==> src/rtl/kinase_valve_sequencer.sv <==
// Valve and pump sequencer for the kinase activity chip control pads.
// Accepts one command at a time, holds the valve/select pattern, waits a
// settle time, runs N peristaltic strokes on pump A or B, then pulses done.
// Pad level 1 = valve pressurized (closed).
module kinase_valve_sequencer #(
  parameter int SETTLE_CYCLES = 4,
  parameter int PHASE_CYCLES  = 2
) (
  input  logic        clk,
  input  logic        rst,
  input  logic        cmd_valid,
  output logic        cmd_ready,
  input  logic [12:0] cmd_valves,
  input  logic [3:0]  cmd_select,
  input  logic        cmd_pump,
  input  logic [7:0]  cmd_strokes,
  input  logic        abort,
  output logic        busy,
  output logic        done,
  output logic [12:0] pad_ctrl_a,
  output logic [3:0]  pad_ctrl_s,
  output logic [2:0]  pad_pump_a,
  output logic [1:0]  pad_pump_b
);

  localparam int SW = $clog2(SETTLE_CYCLES + 1);
  localparam int PW = $clog2(PHASE_CYCLES + 1);
  localparam logic [SW-1:0] SETTLE_LAST = SW'(SETTLE_CYCLES - 1);
  localparam logic [PW-1:0] PHASE_LAST  = PW'(PHASE_CYCLES - 1);

  typedef enum logic [1:0] {IDLE, SETTLE, PUMP} state_t;

  state_t        state;
  logic          pump_sel;
  logic [7:0]    strokes;
  logic [7:0]    stroke_cnt;
  logic [2:0]    phase_idx;
  logic [PW-1:0] phase_cnt;
  logic [SW-1:0] settle_cnt;

  // Pump A 3-valve peristaltic sequence (one stroke = 6 phases).
  function automatic logic [2:0] pat_a(input logic [2:0] idx);
    case (idx)
      3'd0:    pat_a = 3'b101;
      3'd1:    pat_a = 3'b100;
      3'd2:    pat_a = 3'b110;
      3'd3:    pat_a = 3'b010;
      3'd4:    pat_a = 3'b011;
      default: pat_a = 3'b001;
    endcase
  endfunction

  // Pump B 2-valve alternating sequence (one stroke = 2 phases).
  function automatic logic [1:0] pat_b(input logic [2:0] idx);
    pat_b = (idx == 3'd0) ? 2'b10 : 2'b01;
  endfunction

  // Ready is combinational so a command can be taken in the done cycle.
  assign cmd_ready = (state == IDLE) && !rst;

  // Sequencer FSM with registered pad drives; rst > abort > acceptance.
  always_ff @(posedge clk) begin
    if (rst) begin
      state      <= IDLE;
      busy       <= 1'b0;
      done       <= 1'b0;
      pad_ctrl_a <= 13'h1FFF;
      pad_ctrl_s <= 4'h0;
      pad_pump_a <= 3'b111;
      pad_pump_b <= 2'b11;
      pump_sel   <= 1'b0;
      strokes    <= 8'd0;
      stroke_cnt <= 8'd0;
      phase_idx  <= 3'd0;
      phase_cnt  <= '0;
      settle_cnt <= '0;
    end else begin
      done <= 1'b0;
      if (abort) begin
        state      <= IDLE;
        busy       <= 1'b0;
        pad_ctrl_a <= 13'h1FFF;
        pad_ctrl_s <= 4'h0;
        pad_pump_a <= 3'b111;
        pad_pump_b <= 2'b11;
      end else begin
        case (state)
          IDLE: begin
            if (cmd_valid) begin
              state      <= SETTLE;
              busy       <= 1'b1;
              pad_ctrl_a <= cmd_valves;
              pad_ctrl_s <= cmd_select;
              pump_sel   <= cmd_pump;
              strokes    <= cmd_strokes;
              settle_cnt <= '0;
            end
          end
          SETTLE: begin
            if (settle_cnt == SETTLE_LAST) begin
              if (strokes == 8'd0) begin
                state <= IDLE;
                busy  <= 1'b0;
                done  <= 1'b1;
              end else begin
                // Phase 0 must already be on the pads in the first PUMP cycle.
                state      <= PUMP;
                phase_cnt  <= '0;
                phase_idx  <= 3'd0;
                stroke_cnt <= 8'd0;
                pad_pump_a <= pump_sel ? 3'b111 : pat_a(3'd0);
                pad_pump_b <= pump_sel ? pat_b(3'd0) : 2'b11;
              end
            end else begin
              settle_cnt <= settle_cnt + 1'b1;
            end
          end
          PUMP: begin
            if (phase_cnt == PHASE_LAST) begin
              phase_cnt <= '0;
              if (phase_idx == (pump_sel ? 3'd1 : 3'd5)) begin
                // Stroke count compared against latched target: no wrap at 255.
                if (stroke_cnt + 8'd1 == strokes) begin
                  state      <= IDLE;
                  busy       <= 1'b0;
                  done       <= 1'b1;
                  pad_pump_a <= 3'b111;
                  pad_pump_b <= 2'b11;
                end else begin
                  stroke_cnt <= stroke_cnt + 8'd1;
                  phase_idx  <= 3'd0;
                  pad_pump_a <= pump_sel ? 3'b111 : pat_a(3'd0);
                  pad_pump_b <= pump_sel ? pat_b(3'd0) : 2'b11;
                end
              end else begin
                phase_idx  <= phase_idx + 3'd1;
                pad_pump_a <= pump_sel ? 3'b111 : pat_a(phase_idx + 3'd1);
                pad_pump_b <= pump_sel ? pat_b(phase_idx + 3'd1) : 2'b11;
              end
            end else begin
              phase_cnt <= phase_cnt + 1'b1;
            end
          end
          default: state <= IDLE;
        endcase
      end
    end
  end

endmodule

==> config.mk <==
export PLATFORM = asap7
export DESIGN_NAME = kinase_valve_sequencer
export DESIGN_NICKNAME = d
export VERILOG_FILES = /design/src/rtl/kinase_valve_sequencer.sv
export SDC_FILE = /design/constraint.sdc
export NUM_CORES = 1
export LEC_CHECK = 0
export ABC_AREA = 1
export BUFFER_PORTS_ARGS = -buffer_cell BUFx2_ASAP7_75t_R
export CORE_ASPECT_RATIO = 0.75
export CORE_MARGIN = 1
export CORE_UTILIZATION = 37
export CORNER = TC
export DETAILED_ROUTE_END_ITERATION = 10
export PLACE_DENSITY_LB_ADDON = 0.25
export SLEW_MARGIN = 15
export SYNTH_ARGS = -nofsm -noshare
export SYNTH_HDL_FRONTEND = slang
export SYNTH_SLANG_ARGS = --single-unit
==> constraint.sdc <==
# times in ps, capacitances in fF
create_clock -name clk -period 300 [get_ports clk]
set_input_delay 45 -clock clk [delete_from_list [all_inputs] [get_ports clk]]
set_output_delay 45 -clock clk [all_outputs]
set_load 5 [all_outputs]
==> results of run 1 <==
flip-flops by register name, summed over array words and instances (netlist names):
register    flops
pad_ctrl_a     13
state           2
pump_sel        1
stroke_cnt      8
pad_ctrl_s      4
pad_pump_a      3
busy            1
pad_pump_b      2
settle_cnt      3
phase_idx       3
done            1
strokes         8
phase_cnt       2
cells in the final DEF, fill, tap and decap left out, drive strengths merged, types with 11 or more instances in the layout:
cell / instances
AND2: 12
AND3: 14
AO21: 35
OAI21: 23
BUF: 106
OA21: 16
DFFHQN: 51
NOR2: 32
INV: 70
AOI21: 16
OA211: 11
NAND2: 37
final cells by class:
class,count,area (um^2)
inverter,69,3.08
sequential,51,14.9
fill,630,60.9
multi-input combinational,229,24.3
clock inverter,1,0.0729
clock buffer,6,0.583
timing repair buffer,100,8.25
tap,68,1.98
power groups by stage:
stage	Sequential [mW]	Clock, mW	Combinational (mW)
2_1_floorplan	0.226	0	0.0727
3_3_place_gp	0.225	0	0.102
3_5_place_dp	0.225	0	0.102
4_1_cts	0.216	0.0999	0.103
5_1_grt	0.217	0.105	0.108
6_report	0.216	0.0983	0.102
worst max path at each step:
stage / from / end / slack, ps / cells after the start
after floorplan: stroke_cnt[2] / stroke_cnt[0] / -37 / 11
after global placement: stroke_cnt[2] / state[1] / -21 / 12
after detailed placement: stroke_cnt[1] / stroke_cnt[5] / -23 / 10
after CTS: stroke_cnt[2] / state[1] / -19 / 12
after global routing: stroke_cnt[0] / phase_idx[2] / -31 / 12
final: stroke_cnt[2] / state[1] / -20 / 12
per-layer routing:
metal | vias up | track usage [%]
M3 | 103 | 11.7
M4 | 50 | 1.86
M6 | 0 | 0
M1 | 1335 | -
M2 | 1627 | 15.8
M5 | 0 | 1.94
M7 | - | 0
cells by family (layout without fill, tap and decap cells):
family / after synthesis / in the layout / share of synthesized area, %
AOI/OAI and AO/OA: 101 / 101 / 24.5
xor gates and xnor gates: 11 / 11 / 4.16
buffers and inverters: 81 / 176 / 9.67
DFF: 51 / 51 / 34.5
and+or+nand+nor: 117 / 117 / 27.2
critical path, delay by kind of cell, from the launching register on:
kind,cells,cell delay [ps]
and+or+nand+nor,5,108
AOI/OAI and AO/OA,4,64
DFF,1,67
buffers and inverters,3,67
through the flow:
step	hold slack, ps	setup slack, ps	cell area, um^2	TNS (ps)	std cells
2_1_floorplan	53.2	-37.3	43.2	-326	361
3_3_place_gp	63.2	-21.0	52.1	-269	515
3_5_place_dp	63.9	-23.2	52.1	-292	515
4_1_cts	3.39	-19.2	53.1	-249	524
5_1_grt	1.77	-31.3	53.1	-415	524
6_report	3.79	-20.2	53.1	-255	524
repair_timing:
item / 4_1_cts / 5_1_grt
hold endpoints to repair: 0 / 0
setup endpoints to repair: 16 / 16
pin swaps: 8 / 1
resized for setup: 3 / 0
hold buffers: 0 / 0
setup buffers: 2 / 0
cloned: 0 / 0
==> reports/metrics.csv, run 1 <==
stage;metric;value;unit
synthesis;syn_nets;391;
setup_path;r2r_setup_slack;-20;ps
route;route.m4.wl;44;um
floorplan;start_util;37.8;%
power_and_ir_drop;pwr-share-clk;23.6;%
route;dr.first_iter.drc_count;49;
synthesis;seq_area_frac_synth;34.5;%
synthesis;ys.flop_type;DFFHQNx1;
floorplan;rows;34;
floorplan;io_pins;55;
timing;hold_viol;0;
route;wl_per_cell;1.59;um
global_routing;grt_util_all_layers;6.41;%
global_routing;grt_start_max_net_pins;19;
clocking;cts_made_buffers;5;
power_and_ir_drop;combPwrFrac;24.6;%
synthesis;syn_area;43.1;um^2
setup_path;cp.required;346;ps
route;num_vias;3115;
hold_path;hp-class;input port to flop;
setup_path;rr_endpoint;state[1];
timing;tightest_slew;77.3;ps
route;top_layer_used;M5;
timing;max_clock_freq;3120;MHz
finish;fin_util;46.6;%
timing;layout_setup_ws;-20.2;ps
synthesis;ys_types;28;
placement;hpwlAfterDp;667;um
route;ant_nets;0;
timing;final-setup-viol-count;16;
setup_path;ff2ff_path_depth;12;
hold_path;worst_hold_path.endpoint;pad_ctrl_a[10];
power_and_ir_drop;switching_share;29.9;%
setup_path;cpMostUsedCell;NOR2x1;
power_and_ir_drop;p_leak;51.3;nW
timing;slew_viol_final;0;
run_status;violations;negative setup slack;
synthesis;ys_top_cells_by_area;DFFHQNx1, AO21x1, NAND2x1, INVx1, OAI21x1;
synthesis;synthArstFlopShare;0;%
setup_path;path_class;flop to flop;
finish;synthToLayoutAreaGrowth;23.2;%
setup_path;r2r-start;stroke_cnt[2];
clocking;clk_latency;59;ps
power_and_ir_drop;total_power;0.417;mW
floorplan;core_area;114;um^2
synthesis;yosys_register_bits;51;
placement;port_buffers;54;
route;wirelength;831;um
job;max_cap_violations;0;
global_routing;grt_pass1_wl;1360;um
run_status;status;finished, violations left;
synthesis;avgSynthCellArea;0.119;um^2
finish;drive_above_1_share;37.9;%
clocking;cts_max_level;2;
power_and_ir_drop;seqPwrFrac;51.9;%
clocking;cts.path.max_buffers;2;
floorplan;chipWidth;14.5;um
clocking;cts.sink_count;51;
route;remaining_drc_errors;0;
finish;finalNetCount;486;
setup_path;worst_path_max_delay_cell;DFFHQNx1;
clocking;clock-root-buffer;BUFx4;
placement;routabilityCongestion;0.531;
setup_path;end_kind;flop;
power_and_ir_drop;power_density;7850;nW/um^2
route;viasPerCell;5.94;
route;m2_length;379;um
timing;fin_crit;320;ps
setup_path;arrival;366;ps
synthesis;synth_top_cell_by_area;DFFHQNx1;
floorplan;die_area;164;um^2
floorplan;fp.dieH;11.3;um
synthesis;yosysWarnings;1;
setup_path;crit_path_start_kind;flop;
clocking;clk_pin_slew;28;ps
synthesis;syn_inst;361;
hold_path;hp-start;cmd_valves[10];
timing;relSlewSlack;75.9;%
route;wl_m3;363;um
power_and_ir_drop;peakVddDrop;0.00203;V
clocking;cts_tree;done;
timing;rsz0062_at_grt;yes;
global_routing;overflow;0;
power_and_ir_drop;p_int;0.292;mW
synthesis;synth_top_area_share;34.5;%
setup_path;worstPathMaxFanout;3;
setup_path;worstPathCellList;BUFx3 > BUFx3 > OAI21x1 > INVx1 > OA21x2 > OAI21x1 > NOR2x1 > NAND3x1 > NOR3x1 > NOR2x1 > NOR2x1 > AOI21x1;
setup_path;worst_path_largest_cell_delay;67;ps
global_routing;grt_pass1_vias;3042;
timing;fin_crit_sh;107;%
synthesis;synth_top_cells_by_count;INVx1, DFFHQNx1, AO21x1, NAND2x1, NOR2x1;
finish;antennaDiodeCount;0;
route;first_pass_iters;2;
hold_path;holdPathStages;2;
power_and_ir_drop;power_switching;0.125;mW
synthesis;synthMostInstantiatedCell;INVx1;
timing;skew;3.81;ps
Note: power is estimated with default switching activity, not from simulation.
==> run 2, diff against run 1 <==
==> constraint.sdc (replaced) <==
# times in ps, capacitances in fF
create_clock -name clk -period 300 [get_ports clk]
set_input_delay 15 -clock clk [delete_from_list [all_inputs] [get_ports clk]]
set_output_delay 15 -clock clk [all_outputs]
set_load 5 [all_outputs]
==> run 2 against run 1 <==
  * Clock power is 45% higher
  * Critical path type unchanged
  * Highest routed layer unchanged
  * Register-to-register slack worse by 2 ps
  * Total power is 13% higher
  * Largest power group unchanged
  * Sequential power about the same
  * The run still ends with negative setup slack unresolved
  * Count of clock-buffer cells in the layout is 2 higher
  * Combinational power increased by 9%
==> reports/metrics.csv, run 2 (synthesized netlist as in run 1, its figures left out) <==
stage;metric;value;unit
finish;fillerInstances;636;
setup_path;end_kind;flop;
timing;layout_setup_ws;-22.2;ps
placement;routabilityCongestion;0.518;
timing;rsz0062_at_grt;yes;
floorplan;io_pins;55;
finish;drive_above_1_share;43.1;%
route;top_layer_used;M5;
power_and_ir_drop;power_density;8310;nW/um^2
placement;port_buffers;54;
power_and_ir_drop;peakVddDrop;0.00245;V
route;remaining_drc_errors;0;
route;num_vias;3360;
clocking;cts_tree;done;
setup_path;cp.required;346;ps
placement;place_inst;514;
finish;final_area;56.6;um^2
placement;placed_area;51.9;um^2
finish;final_cell_mix;BUFx2, INVx1, DFFHQNx1;
timing;slew_viol_final;0;
finish;finalNetCount;525;
timing;hold_viol;0;
clocking;clk_pin_slew;29;ps
floorplan;start_util;37.8;%
timing;fin_crit_sh;107;%
global_routing;grt_pass1_vias;3251;
global_routing;overflow;0;
finish;fin_util;49.6;%
clocking;clk_latency;60;ps
clocking;cts_made_buffers;5;
floorplan;fp.dieH;11.3;um
route;wl_m3;385;um
timing;fin_crit;322;ps
timing;relSlewSlack;56.4;%
clocking;cts.path.max_buffers;2;
run_status;violations;negative setup slack;
floorplan;rows;34;
floorplan;chipWidth;14.5;um
finish;largest_register_ffs;13;
finish;seqCellArea;14.9;um^2
route;m2_length;405;um
floorplan;die_area;164;um^2
clocking;cts.sink_count;51;
hold_path;hp-class;input port to flop;
job;max_cap_violations;0;
finish;reg_top3;pad_ctrl_a (13), stroke_cnt (8), strokes (8);
power_and_ir_drop;p_leak;55.1;nW
hold_path;holdPathStages;3;
timing;max_clock_freq;3100;MHz
route;ant_nets;0;
setup_path;crit_path_start_kind;flop;
run_status;status;finished, violations left;
route;wl_per_cell;1.57;um
clocking;clock-root-buffer;BUFx4;
finish;synthToLayoutAreaGrowth;31.2;%
finish;regMostFlops;pad_ctrl_a;
route;viasPerCell;5.96;
global_routing;grt_util_all_layers;6.78;%
placement;place_ws;-24.6;ps
global_routing;grt_pass1_wl;1450;um
setup_path;worstPathMaxFanout;8;
finish;final_cells;564;
timing;final-setup-viol-count;16;
timing;tightest_slew;139;ps
route;route.m4.wl;46;um
setup_path;arrival;368;ps
timing;skew;3.71;ps
global_routing;grt_start_max_net_pins;20;
finish;antennaDiodeCount;0;
route;first_pass_iters;3;
clocking;cts_max_level;2;
floorplan;core_area;114;um^2
setup_path;path_class;flop to flop;
finish;multi_input_area;24.5;um^2
route;dr.first_iter.drc_count;25;
setup_path;ff2ff_path_depth;13;
placement;hpwlAfterDp;676;um
route;wirelength;886;um
finish;final_common_cell;BUFx2;
==> run 2: path summary, 6_finish.rpt <==
kind | start | endpoint | slack (ps)
setup / recovery | stroke_cnt[2] | stroke_cnt[5] | -22
hold / removal | cmd_strokes[3] | strokes[3] | 1
setup reg to reg | stroke_cnt[2] | stroke_cnt[5] | -22
hold reg to reg | settle_cnt[2] | settle_cnt[2] | 64
==> run 2: routing by layer <==
metal / global-route usage (%) / vias to the layer above
M7: 0 / -
M6: 0 / 0
M5: 2.02 / 0
M4: 1.62 / 52
M3: 12.7 / 133
M2: 16.8 / 1761
M1: - / 1414
==> run 2: area by class of cell <==
class / count / share of cell area (%)
Clock buffer: 8 / 2.09
Multi-Input combinational cell: 229 / 43.2
Inverter: 69 / 5.41
Tap cell: 68 / 3.50
Timing Repair Buffer: 139 / 19.5
Sequential cell: 51 / 26.3
==> run 2: report_power, final <==
group / internal (mW) / leakage, nW / total, mW / switching, mW
registers: 0.211 / 11.2 / 0.216 / 0.00477
clock network: 0.0756 / 1.59 / 0.143 / 0.0671
logic: 0.0522 / 42.3 / 0.111 / 0.0592
==> run 2: timing repair <==
item | CTS | global route
hold buffers | 38 | 1
resized for setup | 5 | 1
hold endpoints to repair | 35 | 1
setup buffers | 1 | 2
endpoints found under the setup margin | 16 | 17
pin swaps | 11 | 3
==> run 2: stage by stage <==
step | setup TNS (ps) | hold slack (ps) | power [mW]
after floorplan | -326 | 23.2 | 0.299
after global placement | -323 | 40.2 | 0.326
after detailed placement | -343 | 40.6 | 0.326
after CTS | -314 | 0.0761 | 0.471
after global routing | -479 | 0.330 | 0.484
final | -305 | 1.47 | 0.470
==> run 2: critical path, cell delays in order, from the launching register on <==
cell and delay (ps):
DFFHQNx1 70, BUFx3 28, BUFx6f 17, OAI21x1 11, BUFx3 21, NAND3x1 18
NAND2x1 14, NOR2x1 13, NAND2x1 12, NOR3x1 15, AND3x2 37, BUFx6f 25
OAI21x1 13, AOI21x1 13
==> run 3, diff against run 2 <==
CORE_MARGIN = not set   (was 1)
CORE_UTILIZATION = 52   (was 37)
==> run 3 against run 2 <==
  * The flow still finishes with violations (negative setup slack)
  * Routed wire length is 0.11% lower
  * Die area shrank 25%
  * Sequential share of layout area shrank 0.22 points
  * Largest power group unchanged
==> reports/metrics.csv, run 3 (synthesized netlist as in run 1, its figures left out) <==
stage;metric;value;unit
timing;final-setup-viol-count;16;
clocking;clk_pin_slew;50;ps
route;dr.first_iter.drc_count;71;
global_routing;grt_util_all_layers;9.05;%
finish;final_cell_mix;BUFx2, INVx1, DFFHQNx1;
finish;reg_top3;pad_ctrl_a (13), stroke_cnt (8), strokes (8);
run_status;violations;negative setup slack;
global_routing;grt_pass1_vias;3290;
finish;final_cells;561;
finish;final_area;57.1;um^2
setup_path;crit_path_start_kind;flop;
clocking;cts_max_level;2;
floorplan;core_area;79.2;um^2
timing;rsz0062_at_grt;yes;
setup_path;path_class;flop to flop;
finish;finalNetCount;534;
floorplan;chipWidth;12.5;um
power_and_ir_drop;p_leak;56.0;nW
run_status;status;finished, violations left;
hold_path;hp-class;input port to flop;
global_routing;grt_start_max_net_pins;20;
timing;tightest_slew;137;ps
job;max_cap_violations;0;
finish;synthToLayoutAreaGrowth;32.4;%
finish;largest_register_ffs;13;
route;wl_per_cell;1.58;um
route;remaining_drc_errors;0;
placement;place_inst;498;
finish;fin_util;72.1;%
finish;antennaDiodeCount;0;
floorplan;rows;28;
finish;drive_above_1_share;44.2;%
placement;hpwlAfterDp;659;um
setup_path;worstPathMaxFanout;8;
route;num_vias;3444;
timing;slew_viol_final;0;
power_and_ir_drop;power_density;8650;nW/um^2
clocking;cts_made_buffers;5;
placement;place_ws;-26.3;ps
route;wirelength;885;um
finish;final_common_cell;BUFx2;
placement;port_buffers;54;
floorplan;fp.dieH;9.89;um
route;first_pass_iters;3;
clocking;cts.path.max_buffers;2;
clocking;cts.sink_count;51;
timing;fin_crit;330;ps
floorplan;io_pins;55;
global_routing;overflow;0;
placement;placed_area;51.2;um^2
setup_path;cp.required;349;ps
power_and_ir_drop;total_power;0.494;mW
setup_path;arrival;379;ps
global_routing;grt_pass1_wl;1450;um
route;viasPerCell;6.14;
clocking;clock-root-buffer;BUFx2;
timing;hold_viol;0;
timing;skew;6.55;ps
timing;max_clock_freq;3030;MHz
placement;routabilityCongestion;0.540;
setup_path;end_kind;flop;
finish;regMostFlops;pad_ctrl_a;
timing;layout_setup_ws;-30.0;ps
floorplan;die_area;124;um^2
route;ant_nets;0;
clocking;cts_tree;done;
clocking;clk_latency;60;ps
timing;relSlewSlack;57.1;%
timing;fin_crit_sh;110;%
power_and_ir_drop;peakVddDrop;0.00356;V
floorplan;start_util;54.4;%
-- run 3: cell types whose count changed in the layout (fill, tap and decap cells not counted), moves of 2 or more --
cell    before  now
BUFx2       93  110
BUFx4        5    0
BUFx3       42   38
BUFx4f       2    0
NOR2x1      24   26
NOR2x2       8    6
-- run 3: timing repair --
action                                  4_1_cts  5_1_grt
endpoints found under the setup margin       16       16
resized for setup                             4        2
setup buffers                                 4        0
hold buffers                                 41       10
endpoints found under the hold margin        35       15
pin swaps                                    20        7
-- run 3: path summary, 6_finish.rpt --
check                                      to     startpoint  cells past startpoint  slack [ps]
worst min-delay path                 state[0]      cmd_valid                      3           1
worst max register to register  stroke_cnt[0]  stroke_cnt[0]                     10         -30
worst min register to register  pad_ctrl_a[3]  pad_ctrl_a[3]                      2          64
worst max-delay path            stroke_cnt[0]  stroke_cnt[0]                     10         -30
-- run 3: worst max-delay path, cell delays in order (launching register included) --
cell and delay [ps]:
DFFHQNx1 74, NOR2x2 29, NAND2x2 24, NOR2x2 16, XOR2x2 44, XOR2x1 29, NOR2x2 17, AND3x2 26
NOR2x2 27, NAND2x1 16, AOI21x1 13
-- run 3: per-layer routing --
metal	routed length (um)	track usage [%]
M6	0	0
M3	411	17.1
M4	85	2.73
M7	0	0
M2	345	21.7
M5	42	2.59
-- run 3: final cells by class --
class	count	area, um^2
Clock buffer	8	1.44
Timing Repair Buffer	148	11.7
Sequential cell	51	14.9
Fill cell	412	22.1
Tap cell	56	1.63
Multi-Input combinational cell	229	24.3
Inverter	69	3.08
-- run 3: through the flow --
| step | TNS [ps] | hold WS (ps) |
|---|---|---|
| after floorplan | -326 | 23.2 |
| after global placement | -280 | 40.1 |
| after CTS | -367 | 0.0813 |
| after detailed placement | -340 | 40.8 |
| final | -400 | 1.38 |
| after global routing | -595 | 0.0822 |
-- run 3: power by group --
group | total, mW | internal (mW) | switching [mW]
combinational | 0.112 | 0.0533 | 0.0588
sequential | 0.216 | 0.211 | 0.00524
clock | 0.166 | 0.0969 | 0.0687
total | 0.494 | 0.361 | 0.133
